--- config.mk ---
export PLATFORM = asap7
export DESIGN_NAME = arc4_key_search
export DESIGN_NICKNAME = d
export VERILOG_FILES = /design/src/rtl/arc4_key_search.sv
export SDC_FILE = /design/constraint.sdc
export NUM_CORES = 1
export LEC_CHECK = 0
export ABC_CLOCK_PERIOD_IN_PS = 451
export BUFFER_PORTS_ARGS = -buffer_cell BUFx2_ASAP7_75t_R
export CAP_MARGIN = 20
export CORE_ASPECT_RATIO = 0.6
export CORE_MARGIN = 1
export CORE_UTILIZATION = 31
export CORNER = BC
export CTS_CLUSTER_DIAMETER = 25
export CTS_CLUSTER_SIZE = 16
export DETAILED_ROUTE_END_ITERATION = 7
export GPL_ROUTABILITY_DRIVEN = 1
export GPL_TIMING_DRIVEN = 0
export PLACE_DENSITY = 0.62
export REMOVE_ABC_BUFFERS = 1
export SLEW_MARGIN = 20
export SYNTH_ARGS = -nofsm -noshare
export SYNTH_HDL_FRONTEND = slang
export SYNTH_SLANG_ARGS = --single-unit
export TNS_END_PERCENT = 50
--- constraint.sdc ---
# times in ps, capacitances in fF
create_clock -name CLOCK_50 -period 451 [get_ports CLOCK_50]
set_clock_uncertainty 20 [all_clocks]
set_input_delay 22.55 -clock CLOCK_50 [delete_from_list [all_inputs] [get_ports CLOCK_50]]
set_output_delay 22.55 -clock CLOCK_50 [all_outputs]
set_load 2 [all_outputs]
--- src/rtl/arc4_key_search.sv ---
`default_nettype none
// ---------------------------------------------------------------------------
// arc4_key_search: steps candidate keys through an external ARC4 core and
// accepts the first key whose decrypted plaintext is entirely in range.
// Revision: 1.0
// ---------------------------------------------------------------------------
module arc4_key_search #(
    parameter int         KEY_WIDTH = 24,
    parameter int         KEY_FIRST = 0,
    parameter int         KEY_STEP  = 1,
    parameter logic [7:0] LO_CHAR   = 8'h20,
    parameter logic [7:0] HI_CHAR   = 8'h7E
) (
    input  logic                 CLOCK_50,
    input  logic                 rst_n,
    input  logic                 start,
    input  logic                 stop,
    output logic                 rdy,
    output logic                 done,
    output logic                 key_valid,
    output logic [KEY_WIDTH-1:0] key,
    output logic                 arc_en,
    input  logic                 arc_rdy,
    output logic                 pt_sel,
    output logic [7:0]           pt_addr,
    input  logic [7:0]           pt_rddata
);

    localparam logic [2:0] S_IDLE      = 3'd0;
    localparam logic [2:0] S_LAUNCH    = 3'd1;
    localparam logic [2:0] S_WAIT_CORE = 3'd2;
    localparam logic [2:0] S_READ_LEN  = 3'd3;
    localparam logic [2:0] S_CHECK     = 3'd4;
    localparam logic [2:0] S_FOUND     = 3'd5;
    localparam logic [2:0] S_FAIL      = 3'd6;

    localparam logic [KEY_WIDTH-1:0] KEY_INIT = KEY_WIDTH'(KEY_FIRST);
    localparam logic [KEY_WIDTH:0]   STEP_EXT = (KEY_WIDTH+1)'(KEY_STEP);

    logic [2:0]           state_q, state_d;
    logic [KEY_WIDTH-1:0] key_q, key_d;
    logic                 done_q, done_d;
    logic                 key_valid_q, key_valid_d;
    logic                 stop_lat_q, stop_lat_d;
    logic                 phase_q, phase_d;
    logic [7:0]           len_q, len_d;
    logic [7:0]           addr_q, addr_d;
    logic [7:0]           cmp_q, cmp_d;

    logic                 accept;
    logic                 reject;
    logic                 byte_ok;
    logic [KEY_WIDTH:0]   key_sum;

    always_comb begin
        state_d     = state_q;
        key_d       = key_q;
        done_d      = done_q;
        key_valid_d = key_valid_q;
        stop_lat_d  = stop_lat_q;
        len_d       = len_q;
        addr_d      = 8'd0;
        cmp_d       = 8'd0;
        accept      = 1'b0;
        reject      = 1'b0;
        arc_en      = 1'b0;
        key_sum     = {1'b0, key_q} + STEP_EXT;
        byte_ok     = (pt_rddata >= LO_CHAR) && (pt_rddata <= HI_CHAR);

        case (state_q)
            S_IDLE, S_FOUND, S_FAIL: begin
                if (start) begin
                    state_d     = S_LAUNCH;
                    key_d       = KEY_INIT;
                    done_d      = 1'b0;
                    key_valid_d = 1'b0;
                    stop_lat_d  = 1'b0;
                end
            end
            S_LAUNCH: begin
                if (stop) begin
                    state_d = S_FAIL;
                end else if (arc_rdy) begin
                    arc_en  = 1'b1;
                    state_d = S_WAIT_CORE;
                end
            end
            S_WAIT_CORE: begin
                // The core may not have dropped arc_rdy yet in the first cycle.
                if (stop) stop_lat_d = 1'b1;
                if (phase_q && arc_rdy) begin
                    state_d = (stop_lat_q || stop) ? S_FAIL : S_READ_LEN;
                end
            end
            S_READ_LEN: begin
                if (phase_q) begin
                    len_d = pt_rddata;
                    if (pt_rddata == 8'd0) begin
                        accept = 1'b1;
                    end else if (stop) begin
                        state_d = S_FAIL;
                    end else begin
                        state_d = S_CHECK;
                        addr_d  = 8'd1;
                    end
                end else if (stop) begin
                    state_d = S_FAIL;
                end
            end
            S_CHECK: begin
                // cmp_q names the byte arriving now; addr_q is the read in flight.
                addr_d = addr_q;
                cmp_d  = addr_q;
                if (addr_q < len_q) addr_d = addr_q + 8'd1;
                if (cmp_q != 8'd0 && !byte_ok) begin
                    reject = 1'b1;
                end else if (cmp_q != 8'd0 && cmp_q == len_q) begin
                    accept = 1'b1;
                end else if (stop) begin
                    state_d = S_FAIL;
                end
            end
            default: state_d = S_IDLE;
        endcase

        if (accept) begin
            state_d     = S_FOUND;
            done_d      = 1'b1;
            key_valid_d = 1'b1;
        end else if (reject) begin
            if (stop || key_sum[KEY_WIDTH]) begin
                state_d = S_FAIL;
            end else begin
                key_d   = key_sum[KEY_WIDTH-1:0];
                state_d = S_LAUNCH;
            end
        end

        if (state_d == S_FAIL && state_q != S_FAIL) begin
            done_d      = 1'b1;
            key_valid_d = 1'b0;
        end

        phase_d = (state_d == state_q);
    end

    always_ff @(posedge CLOCK_50 or negedge rst_n) begin
        if (!rst_n) begin
            state_q     <= S_IDLE;
            key_q       <= KEY_INIT;
            done_q      <= 1'b0;
            key_valid_q <= 1'b0;
            stop_lat_q  <= 1'b0;
            phase_q     <= 1'b0;
            len_q       <= 8'd0;
            addr_q      <= 8'd0;
            cmp_q       <= 8'd0;
        end else begin
            state_q     <= state_d;
            key_q       <= key_d;
            done_q      <= done_d;
            key_valid_q <= key_valid_d;
            stop_lat_q  <= stop_lat_d;
            phase_q     <= phase_d;
            len_q       <= len_d;
            addr_q      <= addr_d;
            cmp_q       <= cmp_d;
        end
    end

    assign rdy       = (state_q == S_IDLE) || (state_q == S_FOUND) || (state_q == S_FAIL);
    assign pt_sel    = (state_q == S_READ_LEN) || (state_q == S_CHECK);
    assign pt_addr   = addr_q;
    assign key       = key_q;
    assign done      = done_q;
    assign key_valid = key_valid_q;

endmodule
`default_nettype wire

**Yosys cells after proc, flatten, opt, wreduce, memory -nomap -nowiden**

Index checks and enable logic that the tools add are counted.

- Flip-flop bits (word level): 55
- Latch bits: 0
- RAM bits: 0
- Memory bits (read-only): 0
- Input port bits: 13
- Output and inout port bits: 37
- Word-level logic and storage cells: 91
- Memories: 0

- Add/subtract/negate cells: 2
- Multipliers: 0
- Divide/modulo/power cells: 0
- $lt $le $gt $ge: 3
- Equal/unequal tests: 13
- Shifts and indexed selects: 0
- Multiplexer cells: 43
- Bitwise gates (word level): 0
- Reductions and logical operators: 21

Operator list:

| kind | number |
|---|---|
| two-way mux 24 bit | 5 |
| two-way mux 3 bit | 13 |
| adder 24 x 1 -> 25 bit (second input constant) | 1 |
| two-way mux 1 bit | 18 |
| two-way mux 8 bit | 2 |
| case mux 8 bit (2 select lines) | 1 |
| case mux 3 bit (5 select lines) | 1 |
| == test 3 bit (second input constant) | 4 |
| adder 8 x 1 -> 8 bit (second input constant) | 1 |
| == test 8 bit | 1 |
| greater-or-equal comparator 8 x 6 -> 1 bit (second input constant) | 1 |
| less-or-equal comparator 8 x 7 -> 1 bit (second input constant) | 1 |
| zero test 8 bit | 1 |
| < comparator 8 bit | 1 |
| nonzero test 8 bit | 1 |
| == test 3 x 2 -> 1 bit (second input constant) | 2 |
| inequality test 2 bit (second input constant) | 3 |
| nonzero test 3 bit | 2 |
| logical AND 1 bit | 5 |
| logical OR 1 bit | 5 |
| case mux 1 bit (2 select lines) | 2 |
| AND reduction 2 bit | 2 |
| == test 3 x 1 -> 1 bit (second input constant) | 1 |
| == test 3 bit | 1 |
| 7 further kinds | 7 |

**Logic depth before layout (Yosys ltp)**

Gate-level depths: netlist (run 1).

- Depth after elaboration: 12
- Depth in mapped cells: 9
- Depth with buffers taken out: 7

**Worst setup path after synthesis (run 1)**

Ideal clock, no wire load.

- Path type: register to register
- From: reg key_q[2], in the netlist key[2]
- To: reg key_q[10], in the netlist key[10]
- Library setup time: 14.6 ps
- Arrival: 245.7 ps
- Data required time: 416.4 ps
- Setup slack: 170.8 ps
- Cell stages (with the launch flop): 8
- Buffers on the path: 0
- Period minus slack after synthesis: 280.2 ps
- Cell sequence: DFFASRHQNx1 OR5x1 OR4x2 OR4x2 NAND3x2 OR4x2 XNOR2x2 AND2x4

- Word-level cells in the longest chain between the ends: 5

Ends and longest elaborated chain:

| what | line | source |
|---|---|---|
| start, declared | 41 | `logic [KEY_WIDTH-1:0] key_q, key_d;` |
| start signal, assigned | 160 | `key_q <= key_d;` |
| adder 24 x 1 -> 25 bit * | 67 | `key_sum = {1'b0, key_q} + STEP_EXT;` |
| logical OR 1 bit | 131 | `if (stop \|\| key_sum[KEY_WIDTH]) begin` |
| two-way mux 24 bit * | 131 |  |
| two-way mux 24 bit * | 130 | `end else if (reject) begin` |
| two-way mux 24 bit * | 126 | `if (accept) begin` |
| via key_d[10] | 41 |  |

The timed path passes the listed nets; every way through them passes the cells marked *.
A chain may end at the register's enable or synchronous reset.

**Worst setup path after layout (run 1)**

- From: reg state_q[2]
- To: reg phase_q

- Elaborated cells on any way between the ends: 23
- Those cells by class: eq/ne: 7; mux: 14; reduce/logical: 2

RTL lines:

| what | line | source |
|---|---|---|
| start, declared | 40 | `logic [2:0] state_q, state_d;` |
| start signal, assigned | 159 | `state_q <= state_d;` |
| == test 3 bit / zero test 3 bit (equally long branches) | 70 | `case (state_q)` |
| OR reduction 3 bit | 70 |  |
| case mux 3 bit (5 select lines) | 70 |  |
| two-way mux 3 bit | 130 |  |
| two-way mux 3 bit * | 126 |  |
| via state_d[0] | 40 |  |
| == test 3 bit * | 144 | `phase_d = (state_d == state_q);` |
| via phase_d | 45 | `logic phase_q, phase_d;` |
| end signal, assigned | 164 | `phase_q <= phase_d;` |
| end, declared | 45 |  |

Marks and branches as above.

==> impl_metrics.toml, run 1 <==
[die]
io-pin-count = 50
core_um2 = 154
start_util = 0.322
num_rows = 35
dieArea_um2 = 216
die_w_um = 18.3
die_h_um = 11.8

[synth]
netlist.area_leader.share = 0.422
synth.area.top_cells = "DFFASRHQNx1 (42%), INVx1 (5.0%), AND3x1 (4.4%)"
postSynthAreaPerCell_um2 = 0.140
syn-instance-count = 354
post-synth-top-area-cell = "DFFASRHQNx1"
yosys_register_bits = 55
yosysWarnings = 1
yosysSeqAreaShare = 0.422
syn_area_um2 = 49.4
synth.distinct_cells = 43

[hold_path]
hold_path_class = "input port to register"

[sta]
fin_crit_ps = 318
layout_setup_ws_ps = 133
rsz0062_at_grt = "false"
tightest_slew_ps = 186
post-route-period-util = 0.704
slew_viol_final = 0
slew-limit-headroom = 0.417
setup_tns_ps = 0
finalHoldViolCount = 0
fmax_ghz = 3.15
finalSetupViolCount = 0

[route]
dr.pass1.iters = 4
wire_per_inst_um = 2.00
drtIter0Drc = 128
drc = 0
viasPerCell = 7.19
route.vias.total = 3968
wl_um = 1110
final_antenna_net_count = 0

[clocking]
clkTransAtPathRegs_ps = 23
cts_tree = "built"
cts.sinks = 55
h-tree-depth = 2
ctsRootBufferMaster = "BUFx4"
clk_latency_ps = 45
numCtsBuffers = 5
cts_max_path_buffers = 2
post_cts_resize_count = 0

[cells_and_area]
insertedDiodeCount = 0
nFillCells = 771
layout_common_cells = "BUFx2 (78), INVx1 (56), DFFASRHQNx1 (55), TIEHIx1 (55), AND3x1 (25)"
mostFrequentLayoutCell = "BUFx2"
synthToLayoutAreaGrowth_pct = 20.6
multi_input_area_um2 = 25.2
drive_gt1_frac = 0.340
final_nets = 495
seq_area_um2 = 20.8

[pwr]
p_per_area_nw_per_um2 = 10200
p_leak_uw = 0.0299
peakVddDrop_v = 0.00325

[setup_path]
arrival_ps = 332
critPathMaxFanout = 18
worstSetupEndpointType = "register"
timing_worst_setup_path_type = "register to register"
startpoint_type = "register"
required_ps = 466

[global_route]
grt_pass1_wl_um = 1750
grt_max_degree = 56
grt.overflow.total = 0
first_global_vias = 3515
grt_usage = 0.0622

[placed_design]
io_buffers = 49
dp.final_hpwl_um = 813
place.gp.congestion = 0.582
dp_slack_ps = 138

[run]
cap_violations = 0

[outcome]
status = "completed"
## layer usage
metal,track usage,wire length (um),vias up
M5,0.0182,42,0
M6,0,0,0
M7,0,0,-
M2,0.164,483,2218
M4,0.0161,109,43
M3,0.107,471,272
M1,-,-,1435
## registers in the layout, summed over array words and instances, names as in the netlist
signal and cells:
key 24, cmp_q 8, len_q 8, pt_addr 8, state_q 3, done 1, key_valid 1, phase_q 1
stop_lat_q 1
## cells by family (layout without fill, tap and decap cells)
group           count (synthesis)  in the layout  synth area share
compound gates                 75             75             0.183
fa+ha+maj                       1              1           0.00265
xor+xnor                       16             16            0.0525
buf+inv                        69            143            0.0684
simple gates                  137            137             0.270
other cells                     1             55          0.000885
flops                          55             55             0.422
## synthesized netlist by cell type
cell          n
INVx3         1
AOI221x1      2
AO21x1       22
MAJx2         1
AOI21x1       2
AO32x1        5
OR5x1         9
OAI21x1       7
INVx2         1
AO221x1       3
AO31x2        3
OR3x2         1
AOI211x1      2
NAND3x2       1
AND5x1        2
XNOR2x2      13
TIEHIx1       1
AO22x1        1
NOR2x1       13
AND4x1       10
NAND3x1       2
NAND2x1      21
AND3x1       25
NOR3x1        2
OA222x2       1
AO21x2        3
INVx1        56
AND2x4        2
OR4x2         5
OA21x2       10
OR2x2         6
BUFx2        11
OR3x1        13
AND3x2        1
AO222x2       1
OR4x1         9
DFFASRHQNx1  55
OA211x2       8
XOR2x2        1
AND2x2       15
OA31x2        2
XNOR2x1       2
OA22x2        3
## through the flow
step | area [um^2] | hold slack, ps | utilization | total power, uW | cells
global route | 59.6 | 4.76 | 0.388 | 631 | 552
global placement | 56.6 | 21.9 | 0.369 | 475 | 516
finish | 59.6 | 4.64 | 0.388 | 609 | 552
detailed placement | 56.6 | 22.1 | 0.369 | 480 | 516
floorplan | 51.0 | -14.4 | - | 434 | 397
CTS | 59.6 | 4.10 | 0.388 | 611 | 552
## path summary, 6_finish.rpt
| check | startpoint | endpoint | slack, ps | depth (start not counted) |
|---|---|---|---|---|
| min in group asynchronous | rst_n | pt_addr[1] | 5 | 2 |
| min reg2reg | key[15] | key[15] | 30 | 1 |
| max reg2reg | state_q[2] | phase_q | 133 | 7 |
| max in group asynchronous | rst_n | state_q[2] | 371 | 2 |
| max | state_q[2] | phase_q | 133 | 7 |
| min | start | key_valid | 5 | 5 |
## power by group
part | total (uW) | switching (uW) | internal [uW]
clock network | 111 | 59.5 | 51.8
registers | 204 | 43.6 | 160
logic | 294 | 140 | 155
total | 609 | 243 | 366
## timing repair
action	CTS	global route
setup buffers	0	0
hold buffers	29	0
hold endpoints to repair	40	0
## layout make-up
cell class	count	area share
Multi-Input combinational cell	229	0.422
Tie cell	55	0.0403
Inverter	58	0.0433
Tap cell	70	0.0342
Sequential cell	55	0.350
Clock buffer	7	0.0154
Timing Repair Buffer	78	0.0953
## worst max-delay path, stage by stage, from the launching register on
cell	delay [ps]
DFFASRHQNx1	72
INVx1	30
OR4x1	73
OA22x2	35
AND4x1	15
NAND3x1	18
XNOR2x1	18
AND3x2	21
(Power assumes the default switching activity.)
==> run 2: changes to the inputs <==
- ABC_CLOCK_PERIOD_IN_PS: 451 -> 330
- clock period: 451 -> 330 ps (I/O delays scaled with it)
==> run 2 against run 1 <==
  * The flow now finishes with violations (negative hold slack)
  * First-iteration DRC count fell by 2.3%
  * Via count barely moved
  * Clock power rose by 37%
  * Die area did not move
  * Sequential share of layout area barely moved
  * Sequential cell count did not move
  * Global-route usage did not move
  * Power rose by 37%
  * Register-to-register slack got worse by 120 ps
  * Critical endpoint unchanged
  * Largest cell class unchanged
  * Largest power group unchanged
==> impl_metrics.toml, run 2 (same netlist as run 1, synthesis figures left out) <==
[outcome]
status = "finished, violations left"
violations = "negative hold slack"

[die]
io-pin-count = 50
die_h_um = 11.8
num_rows = 35
die_w_um = 18.3
start_util = 0.322
core_um2 = 154
dieArea_um2 = 216

[setup_path]
startpoint_type = "register"
crit_chain = "INVx1 -> OR4x1 -> OA22x2 -> AND4x1 -> NAND3x1 -> XNOR2x1 -> AND3x2"
reg2regPathDepth = 7
worstSetupEndpointType = "register"
required_ps = 345
cpMaxStageDelayCell = "OR4x1"
critPathMaxFanout = 18
reg2reg_from = "state_q[2]"
timing_worst_setup_path_type = "register to register"
slowest_delay_ps = 74
timing.rr.end = "phase_q"
rrSetupSlack_ps = 14
arrival_ps = 331
critPathLaunch = "state_q[2]"

[pwr]
p_leak_uw = 0.0300
p_per_area_nw_per_um2 = 13900
peakVddDrop_v = 0.00444

[clocking]
clk_latency_ps = 45
ctsRootBufferMaster = "BUFx4"
post_cts_resize_count = 0
cts.sinks = 55
cts_tree = "built"
clkTransAtPathRegs_ps = 23
h-tree-depth = 2
numCtsBuffers = 5
cts_max_path_buffers = 2
post-cts-setup-buffers = 0

[global_route]
grt_usage = 0.0622
grt_max_degree = 56
first_global_vias = 3515
grt.overflow.total = 0
grt_pass1_wl_um = 1750

[sta]
tightest_slew_ps = 187
finalHoldViolCount = 2
finalSetupViolCount = 0
fmax_ghz = 3.16
setup_tns_ps = 0
timing.hold.ws_ps = -0.585
fin_crit_ps = 316
rsz0062_at_grt = "false"
slew-limit-headroom = 0.415
slew_viol_final = 0
post-route-period-util = 0.958

[cells_and_area]
instances_no_fill = 553
largest_reg_flops = 24
nFillCells = 771
drive_gt1_frac = 0.342
layout_common_cells = "BUFx2 (79), INVx1 (56), DFFASRHQNx1 (55), TIEHIx1 (55), AND3x1 (25)"
multi_input_area_um2 = 25.2
synthToLayoutAreaGrowth_pct = 20.8
seq_area_um2 = 20.8
insertedDiodeCount = 0
final_nets = 496
mostFrequentLayoutCell = "BUFx2"

[placed_design]
dp.cells = 516
place.gp.congestion = 0.582
io_buffers = 49
dp.final_hpwl_um = 813

[route]
wl_um = 1110
dr.pass1.iters = 4
final_antenna_net_count = 0
viasPerCell = 7.17
drtIter0Drc = 125
wire_per_inst_um = 2.01
route.vias.total = 3965
drc = 0

[hold_path]
hold_path_class = "input port to async pin"

[run]
cap_violations = 0
## run 2: changes by cell type in the layout (fill, tap and decap cells not counted)
cell   change
BUFx2      +1
## run 2: worst max path at each step
stage | to | cells after the start
floorplan | phase_q | 7
global placement | phase_q | 7
detailed placement | phase_q | 7
CTS | phase_q | 7
global route | phase_q | 7
finish | phase_q | 7
## run 2: power by group
| part | leakage, uW | switching, uW | total (uW) | internal [uW] |
|---|---|---|---|---|
| Clock | 0.000761 | 81.7 | 152 | 70.8 |
| Sequential | 0.00572 | 59.7 | 278 | 219 |
| Combinational | 0.0235 | 191 | 402 | 211 |
| Total | 0.0300 | 332 | 833 | 501 |
## run 2: through the flow
stage	cell area (um^2)	worst slack, ps	util	total power (uW)	hold slack, ps
floorplan	51.0	40.5	-	593	-20.4
global placement	56.6	20.4	0.369	649	15.8
detailed placement	56.6	17.3	0.369	656	16.1
CTS	59.7	16.1	0.389	834	0.334
global route	59.7	2.34	0.389	863	0.524
finish	59.7	13.9	0.389	833	-0.585
## run 2: layout make-up
type                    instances  share of cell area
multi-input cells             229               0.421
flip-flops and latches         55               0.349
repair buffers                 79              0.0964
inverters                      58              0.0432
tie cells                      55              0.0403
well taps                      70              0.0342
clock buffers                   7              0.0154
## run 2: what timing repair did
action	in CTS	in global routing
hold buffers	30	0
setup endpoints to repair	0	0
endpoints found under the hold margin	68	0
## run 2: critical path, delay by kind of cell (launching register included)
kind	cells	cell delay (ps)
AO/OA/AOI/OAI	1	35
XOR/XNOR	1	18
flip-flops	1	73
AND/OR/NAND/NOR	4	127
buffers and inverters	1	30
## run 2: routing by layer
| metal | GRT usage | part of all wire | wire (um) | up-vias |
|---|---|---|---|---|
| M7 | 0 | 0 | 0 | - |
| M3 | 0.107 | 0.43 | 474 | 282 |
| M1 | - | - | - | 1437 |
| M5 | 0.0182 | 0.038 | 42 | 0 |
| M2 | 0.164 | 0.44 | 488 | 2207 |
| M4 | 0.0161 | 0.096 | 107 | 39 |
| M6 | 0 | 0 | 0 | 0 |
==> run 3: changes to the inputs <==
- ABC_CLOCK_PERIOD_IN_PS: 330 -> 400
- CELL_PAD_IN_SITES_DETAIL_PLACEMENT: unset -> 1
- CELL_PAD_IN_SITES_GLOBAL_PLACEMENT: unset -> 1
- PLACE_DENSITY: 0.62 -> unset
- PLACE_DENSITY_LB_ADDON: unset -> 0.1
- clock period: 330 -> 400 ps (I/O delays scaled with it)
==> run 3 against run 2 <==
  * Critical endpoint unchanged
  * Worst setup slack improved by 62 ps
  * Fmax is 2.5% lower
  * First-iteration DRC count increased by 4.0%
  * Sequential power decreased by 18%
  * The run still ends with negative hold slack unresolved
  * Clock power shrank 36%
  * Core utilization shrank 0.27 points
  * Non-clock buffer count shrank 1
  * Final area fell by 0.68%
  * Largest power group unchanged
  * Register-to-register slack better by 62 ps
  * Sequential cell count stayed put
  * Routed wire length grew 4.2%
==> impl_metrics.toml, run 3 (same netlist as run 1, synthesis figures left out) <==
[setup_path]
crit_chain = "INVx1 -> OR4x1 -> NOR2x1 -> AOI21x1 -> OA31x2 -> XNOR2x1 -> AND3x2"
timing_worst_setup_path_type = "register to register"
required_ps = 411
cp.buffers_inverters = 1
critPathMaxFanout = 18
cpMaxStageDelayCell = "DFFASRHQNx1"
critical-path-top-delay-family = "simple AND/OR/NAND/NOR gates"
slowest_delay_ps = 72
arrival_ps = 335
startpoint_type = "register"
worstSetupEndpointType = "register"

[sta]
fmax_ghz = 3.08
setup_tns_ps = 0
rsz0062_at_grt = "false"
slew_viol_final = 0
tightest_slew_ps = 191
fin_crit_ps = 324
finalHoldViolCount = 1
finalSetupViolCount = 0
slew-limit-headroom = 0.404
timing.hold.ws_ps = -0.0409
post-route-period-util = 0.811

[route]
route.vias.total = 3835
wl_um = 1160
final_antenna_net_count = 0
dr.pass1.iters = 4
drtIter0Drc = 130
wire_per_inst_um = 2.10
viasPerCell = 6.96
drc = 0

[clocking]
ctsRootBufferMaster = "BUFx4"
post_cts_resize_count = 0
cts_max_path_buffers = 2
cts.sinks = 55
h-tree-depth = 2
clk_latency_ps = 45
clkTransAtPathRegs_ps = 23
cts_tree = "built"
numCtsBuffers = 5

[placed_design]
dp.final_hpwl_um = 860
io_buffers = 49
place.gp.congestion = 0.578

[cells_and_area]
largest_reg_flops = 24
insertedDiodeCount = 0
final_nets = 495
nFillCells = 966
drive_gt1_frac = 0.339
mostFrequentLayoutCell = "BUFx2"
synthToLayoutAreaGrowth_pct = 20.0
layout_common_cells = "BUFx2 (79), INVx1 (56), DFFASRHQNx1 (55), TIEHIx1 (55), AND3x1 (25)"

[hold_path]
hold_path_class = "input port to async pin"

[die]
core_um2 = 154
die_w_um = 18.3
die_h_um = 11.8
io-pin-count = 50
num_rows = 35
start_util = 0.322
dieArea_um2 = 216

[pwr]
power_uw = 659
p_leak_uw = 0.0296
peakVddDrop_v = 0.00357
p_per_area_nw_per_um2 = 11100

[global_route]
grt_usage = 0.0657
grt_pass1_wl_um = 1820
grt.overflow.total = 0
grt_max_degree = 56
first_global_vias = 3660

[outcome]
violations = "negative hold slack"
status = "finished, violations left"

[run]
cap_violations = 0
-- run 3: cell types whose count changed in the layout (fill, tap and decap cells not counted) --
cell / previous run / this run
BUFx12: 1 / 0
BUFx8: 1 / 0
-- run 3: report_power, final --
group          internal [uW]  total, uW  switching, uW  leakage (uW)
clock network           33.7       97.1           63.4      0.000424
logic                    174        333            158        0.0234
registers                180        229           48.6       0.00572
-- run 3: cell type report --
cell class | instances | area, um^2 | share of cell area
clock buffers | 6 | 0.583 | 0.00983
repair buffers | 78 | 5.69 | 0.0959
inverters | 58 | 2.58 | 0.0435
flip-flops and latches | 55 | 20.8 | 0.352
well taps | 70 | 2.04 | 0.0344
tie cells | 55 | 2.41 | 0.0406
multi-input cells | 229 | 25.2 | 0.424
-- run 3: repair_timing --
item                                    CTS  global route
setup buffers                             0             0
hold buffers                             29             0
hold endpoints to repair                 35             0
endpoints found under the setup margin    0             0
-- run 3: worst paths after layout --
check | from | end | slack, ps | cells after the start
max in group asynchronous | rst_n | key[1] | 321 | 2
hold reg to reg | key[15] | key[15] | 29 | 1
min in group CLOCK_50 | start | key_valid | 2 | 5
setup / recovery | state_q[2] | phase_q | 76 | 7
setup reg to reg | state_q[2] | phase_q | 76 | 7
hold / removal | rst_n | pt_addr[6] | -0.04 | 2
-- run 3: per-stage QoR --
step	worst slack [ps]	util	hold WS, ps	area, um^2	std cells
floorplan	110	-	-16.9	51.0	397
global placement	80.6	0.369	19.6	56.6	516
detailed placement	80.6	0.369	19.7	56.6	516
CTS	77.6	0.386	1.14	59.3	551
global route	63.0	0.386	1.51	59.3	551
finish	75.6	0.386	-0.0409	59.3	551
-- run 3: layer usage --
metal | track usage | wire length, um | vias to the layer above
M1 | - | - | 1432
M2 | 0.178 | 569 | 2211
M3 | 0.113 | 482 | 154
M4 | 0.0173 | 76 | 38
M5 | 0.0132 | 30 | 0
M6 | 0 | 0 | 0
M7 | 0 | 0 | -
-- run 3: worst reg2reg max path, stage by stage, from the launching register on --
cell,delay [ps]
DFFASRHQNx1,72
INVx1,34
OR4x1,62
NOR2x1,26
AOI21x1,28
OA31x2,31
XNOR2x1,17
AND3x2,22
